<file path="src/rtl/local_ni_pkg.sv">
// Shared types and constants for the local network-interface injector.
package local_ni_pkg;

    localparam int FLIT_W   = 16;
    localparam int CREDIT_W = 4;

    // Header flit layout: {y, x}
    localparam int DEST_Y_MSB = 15;
    localparam int DEST_Y_LSB = 8;
    localparam int DEST_X_MSB = 7;
    localparam int DEST_X_LSB = 0;

    typedef enum logic [1:0] {
        IDLE = 2'd0,
        HEAD = 2'd1,
        BODY = 2'd2
    } ni_state_t;

endpackage

</file>
<file path="src/rtl/ni_credit_tracker.sv">
// Saturating credit counter for the router's local input buffer, with a
// sticky flag raised when a credit arrives while the count is already full.
module ni_credit_tracker
    import local_ni_pkg::*;
#(
    parameter int BUF_DEPTH = 8
) (
    input  logic                clk,
    input  logic                reset,
    input  logic                send,
    input  logic                credit_ret,
    output logic [CREDIT_W-1:0] credits,
    output logic                credit_err
);

    localparam logic [CREDIT_W-1:0] FULL = CREDIT_W'(BUF_DEPTH);

    // Count down on a sent flit, up on a returned credit; both cancel out.
    always_ff @(posedge clk) begin
        if (reset) begin
            credits    <= FULL;
            credit_err <= 1'b0;
        end else begin
            unique case ({send, credit_ret})
                2'b10: credits <= credits - 1'b1;
                2'b01: begin
                    if (credits == FULL) credit_err <= 1'b1;
                    else                 credits    <= credits + 1'b1;
                end
                default: credits <= credits;
            endcase
        end
    end

endmodule

</file>
<file path="src/rtl/local_ni_injector.sv">
// Local NI injector: accepts a packet from the core and serializes it into a
// header flit plus PAYLOAD_FLITS body flits, gated by router credits.
// Optional packet counter output enabled by `LOCAL_NI_PKT_COUNT_EN.
module local_ni_injector
    import local_ni_pkg::*;
#(
    parameter int PAYLOAD_FLITS = 3,
    parameter int BUF_DEPTH     = 8
) (
    input  logic                          clk,
    input  logic                          reset,
    input  logic                          core_valid_i,
    output logic                          core_ready_o,
    input  logic [FLIT_W-1:0]             core_dest_i,
    input  logic [FLIT_W*PAYLOAD_FLITS-1:0] core_payload_i,
    output logic [FLIT_W-1:0]             l_data_o,
    output logic                          l_valid_o,
    input  logic                          l_credit_i,
    output logic [CREDIT_W-1:0]           credits_o,
    output logic                          busy_o,
    output logic                          credit_err_o
`ifdef LOCAL_NI_PKT_COUNT_EN
    ,
    output logic [15:0]                   pkt_count_o
`endif
);

    localparam logic [3:0] LAST = 4'(PAYLOAD_FLITS - 1);

    ni_state_t                              state, state_nxt;
    logic [3:0]                             idx, idx_nxt;
    logic [FLIT_W-1:0]                      dest_q;
    logic [PAYLOAD_FLITS-1:0][FLIT_W-1:0]   pay_q;
    logic [FLIT_W-1:0]                      body_flit;
    logic                                   send;
    logic                                   accept;

    // A flit goes out whenever a packet is in flight and a credit is held;
    // reset masks it so nothing escapes while the router is being reset.
    assign send         = (state != IDLE) && (credits_o != '0) && !reset;
    assign l_valid_o    = send;
    assign core_ready_o = (state == IDLE);
    assign busy_o       = (state != IDLE);
    assign accept       = core_valid_i && core_ready_o;

    ni_credit_tracker #(.BUF_DEPTH(BUF_DEPTH)) u_credit (
        .clk        (clk),
        .reset      (reset),
        .send       (send),
        .credit_ret (l_credit_i),
        .credits    (credits_o),
        .credit_err (credit_err_o)
    );

    // State, index and the packet latched at the core handshake.
    always_ff @(posedge clk) begin
        if (reset) begin
            state  <= IDLE;
            idx    <= '0;
            dest_q <= '0;
            pay_q  <= '0;
        end else begin
            state <= state_nxt;
            idx   <= idx_nxt;
            if (accept) begin
                dest_q <= core_dest_i;
                pay_q  <= core_payload_i;
            end
        end
    end

    // Body flit select by index (compare-based so the index stays 4 bits).
    always_comb begin
        body_flit = '0;
        for (int k = 0; k < PAYLOAD_FLITS; k++)
            if (idx == 4'(k)) body_flit = pay_q[k];
    end

    // Next state, index and flit mux; state holds while credits are zero.
    always_comb begin
        state_nxt = state;
        idx_nxt   = idx;
        l_data_o  = '0;
        unique case (state)
            IDLE: begin
                if (accept) begin
                    state_nxt = HEAD;
                    idx_nxt   = '0;
                end
            end
            HEAD: begin
                l_data_o = dest_q;
                if (send) begin
                    state_nxt = BODY;
                    idx_nxt   = '0;
                end
            end
            BODY: begin
                l_data_o = body_flit;
                if (send) begin
                    if (idx == LAST) begin
                        state_nxt = IDLE;
                        idx_nxt   = '0;
                    end else begin
                        idx_nxt = idx + 1'b1;
                    end
                end
            end
            default: begin
                state_nxt = IDLE;
                idx_nxt   = '0;
            end
        endcase
    end

`ifdef LOCAL_NI_PKT_COUNT_EN
    // Count packets on the cycle their last body flit leaves; wraps naturally.
    always_ff @(posedge clk) begin
        if (reset)
            pkt_count_o <= '0;
        else if (send && (state == BODY) && (idx == LAST))
            pkt_count_o <= pkt_count_o + 16'd1;
    end
`endif

endmodule

</file>
<file path="config.mk">
export PLATFORM = ihp-sg13g2
export DESIGN_NAME = local_ni_injector
export DESIGN_NICKNAME = d
export VERILOG_FILES = /design/src/rtl/local_ni_pkg.sv /design/src/rtl/ni_credit_tracker.sv /design/src/rtl/local_ni_injector.sv
export SDC_FILE = /design/constraint.sdc
export NUM_CORES = 1
export LEC_CHECK = 0
export ABC_AREA = 0
export BUFFER_PORTS_ARGS = -buffer_cell sg13g2_buf_2
export CORE_UTILIZATION = 50
export CTS_CLUSTER_SIZE = 7
export DETAILED_ROUTE_END_ITERATION = 10
export HOLD_SLACK_MARGIN = 0.12
export PLACE_DENSITY_LB_ADDON = 0.1
export REMOVE_ABC_BUFFERS = 1
export SLEW_MARGIN = 5
export SYNTH_ARGS = -nofsm -noshare
export SYNTH_HDL_FRONTEND = slang
export SYNTH_SLANG_ARGS = --single-unit
</file>
<file path="constraint.sdc">
create_clock -name clk -period 3.29 [get_ports clk]
set_clock_uncertainty 0.2 [all_clocks]
set_input_delay 0.8225 -clock clk [delete_from_list [all_inputs] [get_ports clk]]
set_output_delay 0.8225 -clock clk [all_outputs]
set_load 0.1 [all_outputs]
</file>
=== Yosys cells after proc, flatten, opt, wreduce, memory -nomap -nowiden ===
Index checks and enable logic that the tools add are counted.
Widths: inputs -> output; s select.

* Mux-type cells: 16
* Reductions and logical operators: 13
* Add/subtract/negate cells: 3
* Equal/unequal tests: 12

{| class="wikitable"
|+ Operators by type and width
! operator !! number
|-
| $mux 16 || 3
|-
| $pmux 16 s2 || 1
|-
| $mux 4 || 5
|-
| $pmux 4 s3 || 1
|-
| $add 4x1->4 const B || 2
|-
| $mux 2 || 4
|-
| $pmux 4 s2 || 1
|-
| $ne 2x1->1 const B || 3
|-
| $pmux 2 s3 || 1
|-
| $eq 2x1->1 const B || 2
|-
| $eq 2x2->1 const B || 2
|-
| $eq 4x1->1 const B || 1
|-
| $eq 4x2->1 const B || 1
|-
| $eq 4x4->1 const B || 1
|-
| $logic_not 4->1 || 1
|-
| $ne 2x2->1 const B || 2
|-
| $reduce_and 2->1 || 2
|-
| $reduce_and 4->1 || 1
|-
| $reduce_bool 2->1 || 2
|-
| $reduce_bool 4->1 || 1
|-
| $sub 4x1->4 const B || 1
|-
| $logic_and 1x1->1 || 3
|-
| $reduce_and 3->1 || 1
|-
| $logic_not 2->1 || 1
|-
| $logic_not 1->1 || 1
|}

* Logic and storage cells: 52
* Output and inout port bits: 24
* Register bits after elaboration: 75
* Input bits: 68

=== Depth between registers and ports, before layout ===
Gate-level depths: netlist (run 1).

* Word-level depth: 6
* Mapped depth: 8
* Depth with buffers taken out: 5

=== Hierarchy ===
Synthesis (run 1) repeated with hierarchy kept, for this count alone.

* Cell total of the unflattened synthesis: 449
* Area total of the unflattened synthesis: 7050.7 µm²

{| class="wikitable"
|+ Modules (own cells, without submodules)
! module !! cells each !! times used !! area an instance (µm²) !! sequential area each (µm²)
|-
| local_ni_injector || 403 || 1 || 6335.9 || 3429.2
|-
| ni_credit_tracker || 46 || 1 || 714.8 || 244.9
|}

=== Least setup slack after synthesis (run 1) ===
No wires, ideal clock.

* Kind: in2out
* Start point: in reset
* End point: out l_valid_o
* Arrival: 2.035 ns
* Cell stages on the path: 3
* Data required time: 2.267 ns
* Path slack: 0.232 ns
* Buffers on the path: 2
* Path through: buf_1 -> buf_1 -> nor3_1

* Word-level cells in the longest chain between the ends: 2

{| class="wikitable"
|+ RTL lines
! item !! line !! text
|-
| from (decl) || local_ni_injector.sv:11 || <nowiki>input logic reset,</nowiki>
|-
| $logic_not 1->1 || local_ni_injector.sv:40 || <nowiki>assign send = (state != IDLE) && (credits_o != '0) && !reset;</nowiki>
|-
| $logic_and 1x1->1 || local_ni_injector.sv:40 ||
|-
| to (decl) || local_ni_injector.sv:17 || <nowiki>output logic l_valid_o,</nowiki>
|}

Every way passes these cells.

=== Worst setup path after layout (run 1) ===
* Start point: reg idx[0]
* End point: out l_data_o[8]

* Word-level cells in the longest chain between the ends: 5
* Elaborated cells on any way between the ends: 7
* Classes of those cells: eq/ne: 2; mux: 4; reduce/logical: 1

{| class="wikitable"
|+ RTL lines
! item !! line !! text
|-
| from (decl) || local_ni_injector.sv:31 || <nowiki>logic [3:0] idx, idx_nxt;</nowiki>
|-
| from (signal assigned) || local_ni_injector.sv:64 || <nowiki>idx <= idx_nxt;</nowiki>
|-
| $logic_not 4->1 || local_ni_injector.sv:76 || <nowiki>if (idx == 4'(k)) body_flit = pay_q[k];</nowiki>
|-
| $mux 16 (2 in a row) || local_ni_injector.sv:76 ||
|-
| $mux 16 * || local_ni_injector.sv:76 ||
|-
| $pmux 16 s2 * || local_ni_injector.sv:84 || <nowiki>unique case (state)</nowiki>
|-
| to (decl) || local_ni_injector.sv:16 || <nowiki>output logic [FLIT_W-1:0] l_data_o,</nowiki>
|}

Mark *: on every way between the ends. The rest lies on a longest branch, timed or not.

==> results by group, run 1 <==
Finish
  – Fillcell total: 699
  – Finished Layout Cells: 709
  – Area growth from synthesis to layout: 36.3%
  – NumNets Final: 774
  – Share of cells above drive strength 1: 0.157
  – Antenna cell count: 0
  – Utilization after layout: 0.695

Timing
  – RSZ-0062 raised after global routing: no
  – Final setup vio count: 0
  – Fmax: 362 MHz
  – Final Hold Vio Count: 0
  – Max-fanout violation count: 1
  – Worst Max-Slew Pin Slew: 0.373 ns
  – Final min period: 2.76 ns
  – Setup_tns: 0 ns
  – Hold WS: 0.114 ns
  – Max-slew violation count: 0
  – Fin crit share: 0.840
  – Worst slew margin: 0.851

Pwr
  – Clk pwr share: 0.261
  – Switching pwr: 0.000529 W
  – Pwr Total: 0.00236 W
  – Pwr per Cell Area: 245 nW/um2
  – Reg power frac: 0.565
  – Peak supply drop: 5760 uV
  – Leak Pwr: 322 nW
  – Switch share: 0.224
  – Power Internal: 0.00183 W
  – Combinational Power Share: 0.174

Route
  – Total Wirelength: 15.8 mm
  – Detailed Routing Iterations Pass 1: 4
  – DR WL Metal4: 527 um
  – Routed WL per cell: 22.3 um
  – Vias: 3,850
  – First-iteration detailed-routing DRC count: 239
  – Vias per cell: 5.43
  – Metal3 routed WL: 7.00 mm
  – Final ANT Viol Nets: 0
  – Residual DRC: 0
  – WL Metal2: 8.25 mm

Die
  – Die W: 154 um
  – Height of the die: 154 um
  – Initial core utilization: 0.510
  – I/O Pins: 92
  – Row cnt: 31
  – Well-Tap Cells: 0
  – Die footprint: 23,700 um2
  – Core Area: 13,900 um2

GRT
  – First-pass GRT wire length: 25.3 mm
  – Largest net degree at the start of global routing: 17
  – Gr usage total: 0.0921
  – Number of global-route vias before repair: 4,039
  – Antenna violations before repair: 0
  – Total congestion overflow: 0

Critical path
  – Critical path type: register to primary output
  – Max incr delay on CP: 0.29 ns
  – Reg2Reg Depth: 8
  – CP Launch Type: register
  – Crit path max fanout: 8
  – Crit-path cells: inv_1 > nor4_2 > buf_1 > a21oi_1 > a22oi_1 > buf_2
  – Critical path data arrival time: 1.74 ns
  – Crit path required time: 2.27 ns
  – Slowest-stage cell, CP: nor4_2
  – CP Capture Type: primary output

Logic synthesis
  – Seq/Total Area, Yosys: 0.519
  – Synthesis Warnings: 1
  – FF+latch count, synth: 75
  – Commonest register cell after synthesis: dfrbpq_1
  – Cell variety after synth: 30
  – Avg Synthesized Cell Area: 15.6 um2
  – Mapped Cells: 455
  – Post-Syn Area: 7090 um2

Hold path
  – Hold Path Stages: 2
  – Class of the worst hold path: register to register

Clock network
  – Total clock sinks: 75
  – Post-CTS resize count: 0
  – Setup Buffers After CTS: 0
  – Clk Latency, worst-skew pair: 0.32 ns
  – Max Root-Sink Buffers: 2
  – Reg clk slew, reported paths: 0.03 ns
  – CTS buffer count: 17
  – Root Driver: buf_4
  – TritonCTS clock tree: done
  – CTS H-tree lvls: 4

Placement
  – Port Buf Inserts: 91
  – DP HPWL: 11.6 mm
  – Final GP Congestion: 0.548
  – Cells after DPL: 634

Status
  – Outcome: finished, violations left
  – Failing checks: max-fanout violations

Run
  – Maxcap violations: 0
cell type report:
class / count / area (um2) / share of cell area
Inverter: 9 / 54.4 / 0.00564
Clock inverter: 5 / 27.2 / 0.00282
Clock buffer: 17 / 392 / 0.0406
Multi-Input combinational cell: 334 / 2910 / 0.301
Tie cell: 75 / 544 / 0.0564
Timing Repair Buffer: 194 / 2050 / 0.213
Sequential cell: 75 / 3670 / 0.381
cell usage after synthesis (2+ instances only):
cell      count  area (um2)
buf_2         8        72.6
nor2b_1       5        45.4
or4_1         2        29.0
nand2_1     147        1070
and2_1       10        90.7
a221oi_1      5        72.6
nand2b_1      2        18.1
nor4_1        3        32.7
mux2_1        2        36.3
buf_4         7         102
buf_1        14         102
o21ai_1       8        72.6
nand3_1       3        27.2
or2_1         2        18.1
nor3_1        7        63.5
buf_8         7         165
nor2_1        8        58.1
a22oi_1      34         369
inv_1         8        43.5
a21o_1        2        25.4
a21oi_1      88         798
dfrbpq_1     75        3670
state kept, by name, indices dropped and copies added, names as in the netlist:
signal / flops
u_credit.credits: 4
pay_q: 48
u_credit.credit_err: 1
dest_q: 16
state: 2
idx: 4
layout by cell type (no fill, tap or decap):
| cell | n |
|---|---|
| o21ai_1 | 8 |
| a22oi_1 | 34 |
| or2_1 | 2 |
| a21o_1 | 2 |
| and2_1 | 10 |
| nand3_1 | 3 |
| inv_1 | 13 |
| dfrbpq_1 | 75 |
| buf_2 | 91 |
| nand3b_1 | 1 |
| tiehi | 75 |
| inv_4 | 1 |
| a21oi_1 | 88 |
| nor2b_2 | 1 |
| nor4_2 | 1 |
| mux2_1 | 2 |
| buf_8 | 16 |
| nand2_1 | 147 |
| nor3_1 | 7 |
| nand2b_1 | 2 |
| buf_1 | 50 |
| or4_1 | 2 |
| or3_1 | 1 |
| nor4_1 | 3 |
| a221oi_1 | 5 |
| nor2b_1 | 5 |
| dlygate4sd3_1 | 53 |
| and3_1 | 1 |
| buf_4 | 1 |
| nor2_1 | 8 |
| nand4_1 | 1 |
per-layer routing:
layer   track usage  up-vias  part of all wire
Metal5            0        -           0.00032
Metal4            0        2             0.033
Metal1            -     2053                 -
Metal2        0.234     1685              0.52
Metal3        0.145      110              0.44
final timing paths:
check / from / endpoint / slack, ns
setup / recovery: idx[0] / l_data_o[8] / 0.53
hold / removal: pay_q[3] / pay_q[3] / 0.11
setup reg to reg: state[1] / pay_q[44] / 1.54
hold reg to reg: pay_q[3] / pay_q[3] / 0.11
logic make-up (layout without fill, tap and decap cells):
| logic type | after synthesis | after routing | share of synthesized area |
|---|---|---|---|
| DFF | 75 | 75 | 0.519 |
| and+or+nand+nor | 195 | 195 | 0.216 |
| AOI/OAI and AO/OA | 137 | 137 | 0.189 |
| other | 1 | 75 | 0.00102 |
| muxes | 2 | 2 | 0.00512 |
| buffers and inverters | 45 | 225 | 0.0699 |
stage by stage:
step,setup WS [ns],area (um2)
after floorplan,0.317,7180
after global placement,0.934,8370
after detailed placement,0.928,8370
after CTS,0.597,9650
after global routing,0.373,9650
final,0.525,9650
power groups by stage:
stage / Combinational (W) / Sequential, W / Clock (W)
floorplan: 0.000197 / 0.00138 / 0
global placement: 0.000349 / 0.00135 / 0
global route: 0.000444 / 0.00134 / 0.000668
CTS: 0.000408 / 0.00133 / 0.000626
finish: 0.000411 / 0.00133 / 0.000617
detailed placement: 0.000354 / 0.00135 / 0
what timing repair did:
action	in CTS	in global routing
hold endpoints to repair	53	0
endpoints found under the setup margin	0	0
hold buffers	53	0
worst max-delay path, delay by kind of cell, from the launching register on:
family | cells | cell delay [ns]
buf+inv | 3 | 0.62
simple gates | 1 | 0.29
flops | 1 | 0.26
compound gates | 2 | 0.24
No activity file was read; power rests on OpenSTA's default activity.
==> inputs of run 2 (changes only) <==
==> constraint.sdc (replaced) <==
create_clock -name clk -period 2.8 [get_ports clk]
set_clock_uncertainty 0.2 [all_clocks]
set_input_delay 0.7 -clock clk [delete_from_list [all_inputs] [get_ports clk]]
set_output_delay 0.7 -clock clk [all_outputs]
set_load 0.1 [all_outputs]
==> run 2 against run 1 <==
Net effect: the run still ends with max-fanout violations unresolved; largest cell class unchanged; die area unchanged; count of clock-buffer cells in the layout unchanged; flip-flop and latch count unchanged; combinational power increased by 18%; first-iteration DRC count increased by 4.2%; largest power group unchanged; highest routed layer is now Metal4; register-to-register slack got worse by 0.34 ns; global-route usage increased by 0.063 points; critical path type unchanged.
==> results by group, run 2 (synthesized netlist as in run 1, its figures left out) <==
Pwr
  – Leak Pwr: 314 nW
  – Pwr per Cell Area: 286 nW/um2
  – Peak supply drop: 10,900 uV
  – Pwr Total: 0.00278 W

Clock network
  – Total clock sinks: 75
  – CTS H-tree lvls: 4
  – Clk Latency, worst-skew pair: 0.33 ns
  – CTS buffer count: 17
  – TritonCTS clock tree: done
  – Max Root-Sink Buffers: 2
  – Root Driver: buf_4
  – Post-CTS resize count: 0
  – Reg clk slew, reported paths: 0.03 ns

Finish
  – Area growth from synthesis to layout: 36.9%
  – Post-route cell area: 9700 um2
  – Antenna cell count: 0
  – Most flop-heavy register: pay_q
  – Largest regs: pay_q x48, dest_q x16
  – Finished Layout Cells: 713
  – Share of cells above drive strength 1: 0.156
  – Commonest cells after routing, fill and taps aside: nand2_1, buf_2, a21oi_1
  – Most common cell after layout, fill and taps aside: nand2_1
  – Max reg flops: 48
  – Utilization after layout: 0.698
  – NumNets Final: 778

Hold path
  – Hold Path Stages: 2
  – Class of the worst hold path: register to register

Timing
  – Worst Max-Slew Pin Slew: 0.442 ns
  – Fmax: 392 MHz
  – Max-fanout violation count: 1
  – Max-slew violation count: 0
  – Worst slew margin: 0.824
  – Final min period: 2.55 ns
  – Setup_tns: 0 ns
  – RSZ-0062 raised after global routing: no
  – Final Hold Vio Count: 0
  – Fin crit share: 0.911
  – Final setup vio count: 0

Route
  – Total Wirelength: 15.9 mm
  – Vias per cell: 5.39
  – Residual DRC: 0
  – Final ANT Viol Nets: 0
  – Routed WL per cell: 22.3 um
  – Detailed Routing Iterations Pass 1: 4
  – Vias: 3,846
  – First-iteration detailed-routing DRC count: 249

Placement
  – Port Buf Inserts: 91
  – Cells after DPL: 636
  – Final GP Congestion: 0.547
  – Area after DPL: 8380 um2
  – DP HPWL: 11.6 mm

Critical path
  – Crit-path cells: inv_1 > nor4_2 > buf_1 > a21oi_1 > a22oi_1 > buf_2
  – Slowest-stage cell, CP: buf_1
  – CP bufs+invs: 3
  – Worst path top cell family by delay: buffers and inverters
  – WP depth: 6
  – Max incr delay on CP: 0.28 ns
  – Critical path type: register to primary output
  – Reg2Reg Depth: 7
  – Critical path data arrival time: 1.65 ns
  – Crit path max fanout: 8
  – Crit path required time: 1.90 ns
  – CP Launch Type: register
  – CP Capture Type: primary output

GRT
  – GR Util Metal2: 0.235
  – Metal3 GRT Util: 0.146
  – GR Util Metal4: 0
  – First-pass GRT wire length: 25.5 mm
  – Number of global-route vias before repair: 3,983
  – Antenna violations before repair: 0
  – Gr usage total: 0.0927
  – Busiest grt layer: Metal2
  – Total congestion overflow: 0
  – Largest net degree at the start of global routing: 17

Die
  – Die W: 154 um
  – Row cnt: 31
  – Height of the die: 154 um
  – Initial core utilization: 0.510
  – Core Area: 13,900 um2
  – I/O Pins: 92
  – Well-Tap Cells: 0
  – Die footprint: 23,700 um2

Status
  – Failing checks: max-fanout violations
  – Outcome: finished, violations left

Run
  – Maxcap violations: 0
-- run 2: cell count changes in the layout (fill, tap and decap cells not counted), sizes merged --
cell	delta
buf	+2
dlygate4sd3	+2
-- run 2: area by class of cell --
class	count	area, um2
Fill cell	723	4190
Multi-Input combinational cell	334	2910
Clock buffer	17	392
Tie cell	75	544
Sequential cell	75	3670
Timing Repair Buffer	198	2100
Inverter	9	54.4
Clock inverter	5	27.2
-- run 2: power breakdown --
group / total [W] / switching, W / internal [W]
combinational: 0.000484 / 0.000306 / 0.000178
clock: 0.000724 / 0.000288 / 0.000435
sequential: 0.00157 / 0.0000262 / 0.00154
total: 0.00278 / 0.000621 / 0.00216
-- run 2: final timing paths --
check                                from           to  slack [ns]
worst max-delay path               idx[0]  l_data_o[7]        0.25
worst min-delay path            pay_q[16]    pay_q[16]        0.12
worst max register to register   state[1]    pay_q[33]        1.20
worst min register to register  pay_q[16]    pay_q[16]        0.12
-- run 2: worst min-delay path: stages (launching register included) --
cell      delay, ns
dfrbpq_1       0.18
nand2_1        0.04
a21oi_1        0.06
-- run 2: stage by stage --
| stage | hold WS (ns) | worst slack [ns] |
|---|---|---|
| after detailed placement | 0.0840 | 0.617 |
| after CTS | 0.121 | 0.263 |
| after global placement | 0.0809 | 0.648 |
| final | 0.115 | 0.250 |
| after global routing | 0.133 | 0.0921 |
| after floorplan | 0.0701 | -0.0502 |
-- run 2: what timing repair did --
| action | in CTS | in global routing |
|---|---|---|
| hold endpoints to repair | 55 | 0 |
| hold buffers | 55 | 0 |
| setup buffers | 0 | 0 |
-- run 2: layer usage --
layer	vias up	wire length, um
Metal2	1690	8600
Metal1	2059	-
Metal5	-	0
Metal4	0	439
Metal3	97	6880
==> inputs of run 3 (changes only) <==
--- a/config.mk
+++ b/config.mk
@@ -5,7 +5,7 @@
 export SDC_FILE = /design/constraint.sdc
 export NUM_CORES = 1
 export LEC_CHECK = 0
-export ABC_AREA = 0
+export ABC_AREA = 1
 export BUFFER_PORTS_ARGS = -buffer_cell sg13g2_buf_2
 export CORE_UTILIZATION = 50
 export CTS_CLUSTER_SIZE = 7
==> run 3 against run 2 <==
Net effect: the run still ends with max-fanout violations unresolved; register-to-register slack lost 0.11 ns; flip-flop and latch count is the same; global-route usage shrank 0.15 points; maximum frequency grew 0.36%; via count shrank 1.2%; highest routed layer is now Metal5; non-clock buffer count is the same; critical path type unchanged.
==> results by group, run 3 <==
Logic synthesis
  – Top cell type's share of synthesized area: 0.532
  – Post-Syn Area: 6900 um2
  – Seq/Total Area, Yosys: 0.532
  – Commonest register cell after synthesis: dfrbpq_1
  – Cell variety after synth: 25
  – Most common library cells after synthesis: o21ai_1, inv_1, dfrbpq_1, nand2_1, a21oi_1
  – Area leader, netlist: dfrbpq_1
  – Count leader, synth: o21ai_1
  – Avg Synthesized Cell Area: 14.5 um2
  – Synthesis Warnings: 1
  – Mapped Cells: 475
  – FF+latch count, synth: 75
  – Dominant cells by area after synthesis: dfrbpq_1, o21ai_1, a21oi_1

Clock network
  – Clk Latency, worst-skew pair: 0.33 ns
  – Total clock sinks: 75
  – Post-CTS resize count: 0
  – TritonCTS clock tree: done
  – Root Driver: buf_4
  – CTS buffer count: 17
  – Reg clk slew, reported paths: 0.03 ns
  – CTS H-tree lvls: 4
  – Max Root-Sink Buffers: 2

Critical path
  – Critical path data arrival time: 1.64 ns
  – Crit path required time: 1.90 ns
  – Crit path max fanout: 7
  – CP Capture Type: primary output
  – CP Launch Type: register
  – Critical path type: register to primary output

GRT
  – Number of global-route vias before repair: 3,879
  – Largest net degree at the start of global routing: 17
  – Total congestion overflow: 0
  – First-pass GRT wire length: 24.3 mm
  – Gr usage total: 0.0912
  – Antenna violations before repair: 0

Die
  – Die footprint: 23,300 um2
  – Well-Tap Cells: 0
  – Die W: 153 um
  – Height of the die: 153 um
  – Row cnt: 30
  – Initial core utilization: 0.520
  – I/O Pins: 92
  – Core Area: 13,300 um2

Timing
  – Final setup vio count: 0
  – Fin crit share: 0.907
  – Max-slew violation count: 0
  – Max-fanout violation count: 1
  – Worst slew margin: 0.883
  – Fmax: 394 MHz
  – Setup_tns: 0 ns
  – Final worst setup slack: 0.259 ns
  – Worst Max-Slew Pin Slew: 0.293 ns
  – Final Hold Vio Count: 0
  – RSZ-0062 raised after global routing: no
  – Final min period: 2.54 ns

Route
  – Routed WL per cell: 20.6 um
  – Final ANT Viol Nets: 0
  – Detailed Routing Iterations Pass 1: 4
  – Total Wirelength: 15.2 mm
  – First-iteration detailed-routing DRC count: 206
  – Vias per cell: 5.13
  – Residual DRC: 0
  – Vias: 3,799

Finish
  – Largest regs: pay_q x48, dest_q x16
  – Post-route cell area: 9820 um2
  – Area growth from synthesis to layout: 42.3%
  – NumNets Final: 806
  – Most common cell after layout, fill and taps aside: buf_2
  – Max reg flops: 48
  – Most flop-heavy register: pay_q
  – Antenna cell count: 0
  – Utilization after layout: 0.739
  – Commonest cells after routing, fill and taps aside: buf_2, o21ai_1, inv_1
  – Share of cells above drive strength 1: 0.171

Pwr
  – Peak supply drop: 5060 uV
  – Leak Pwr: 282 nW
  – Pwr per Cell Area: 316 nW/um2

Run
  – Maxcap violations: 0

Placement
  – Area after DPL: 8370 um2
  – Post-Place Setup Slack: 0.604 ns
  – Port Buf Inserts: 91
  – DP HPWL: 10.7 mm
  – Final GP Congestion: 0.513

Status
  – Outcome: finished, violations left
  – Failing checks: max-fanout violations

Hold path
  – Class of the worst hold path: register to register
## run 3: cell type report
class	count	area, um2
clock buffer	17	392
clock inverter	5	27.2
fill	637	3460
inverter	81	450
multi-input combinational	290	2550
sequential	75	3670
tie	75	544
timing repair buffer	198	2180
## run 3: report_power, final
part | total (W) | switching, W | internal, W
Sequential | 0.00167 | 0.0000441 | 0.00162
Combinational | 0.000712 | 0.000437 | 0.000275
Clock | 0.000731 | 0.000295 | 0.000435
## run 3: timing repair
| item | 4_1_cts | 5_1_grt |
|---|---|---|
| hold buffers | 63 | 0 |
| setup endpoints to repair | 0 | 0 |
| hold endpoints to repair | 63 | 0 |
| setup buffers | 0 | 0 |
## run 3: cells by family after synthesis
kind of cell    synth area share
xor+xnor                 0.00841
simple gates               0.145
compound gates             0.217
buf+inv                   0.0970
flops                      0.532
other cells              0.00105
## run 3: stage by stage
stage	power (W)	std cells	hold slack [ns]
global route	0.00324	741	0.143
floorplan	0.00209	521	0.0674
finish	0.00311	741	0.120
detailed placement	0.00226	656	0.0781
global placement	0.00224	656	0.0768
CTS	0.00311	741	0.122
## run 3: path summary, 6_finish.rpt
check	cells after the start	start	slack, ns	endpoint
max	9	idx[1]	0.26	l_data_o[10]
min	2	pay_q[29]	0.12	pay_q[29]
max reg2reg	7	state[0]	1.09	pay_q[27]
min reg2reg	2	pay_q[29]	0.12	pay_q[29]
## run 3: layer usage
layer | vias to the layer above | GRT usage | wire length (um)
Metal5 | - | 0 | 48
Metal4 | 7 | 0.00177 | 712
Metal3 | 91 | 0.132 | 6060
Metal2 | 1654 | 0.246 | 8410
Metal1 | 2047 | - | -
## run 3: worst max-delay path, cell delays in order, from the launching register on
cell and delay [ns]:
dfrbpq_1 0.23, nor2b_1 0.16, nand2_1 0.07, inv_1 0.13, buf_1 0.22, nand2_1 0.09
nand3_1 0.06, nand2_1 0.06, o21ai_1 0.05, buf_2 0.24
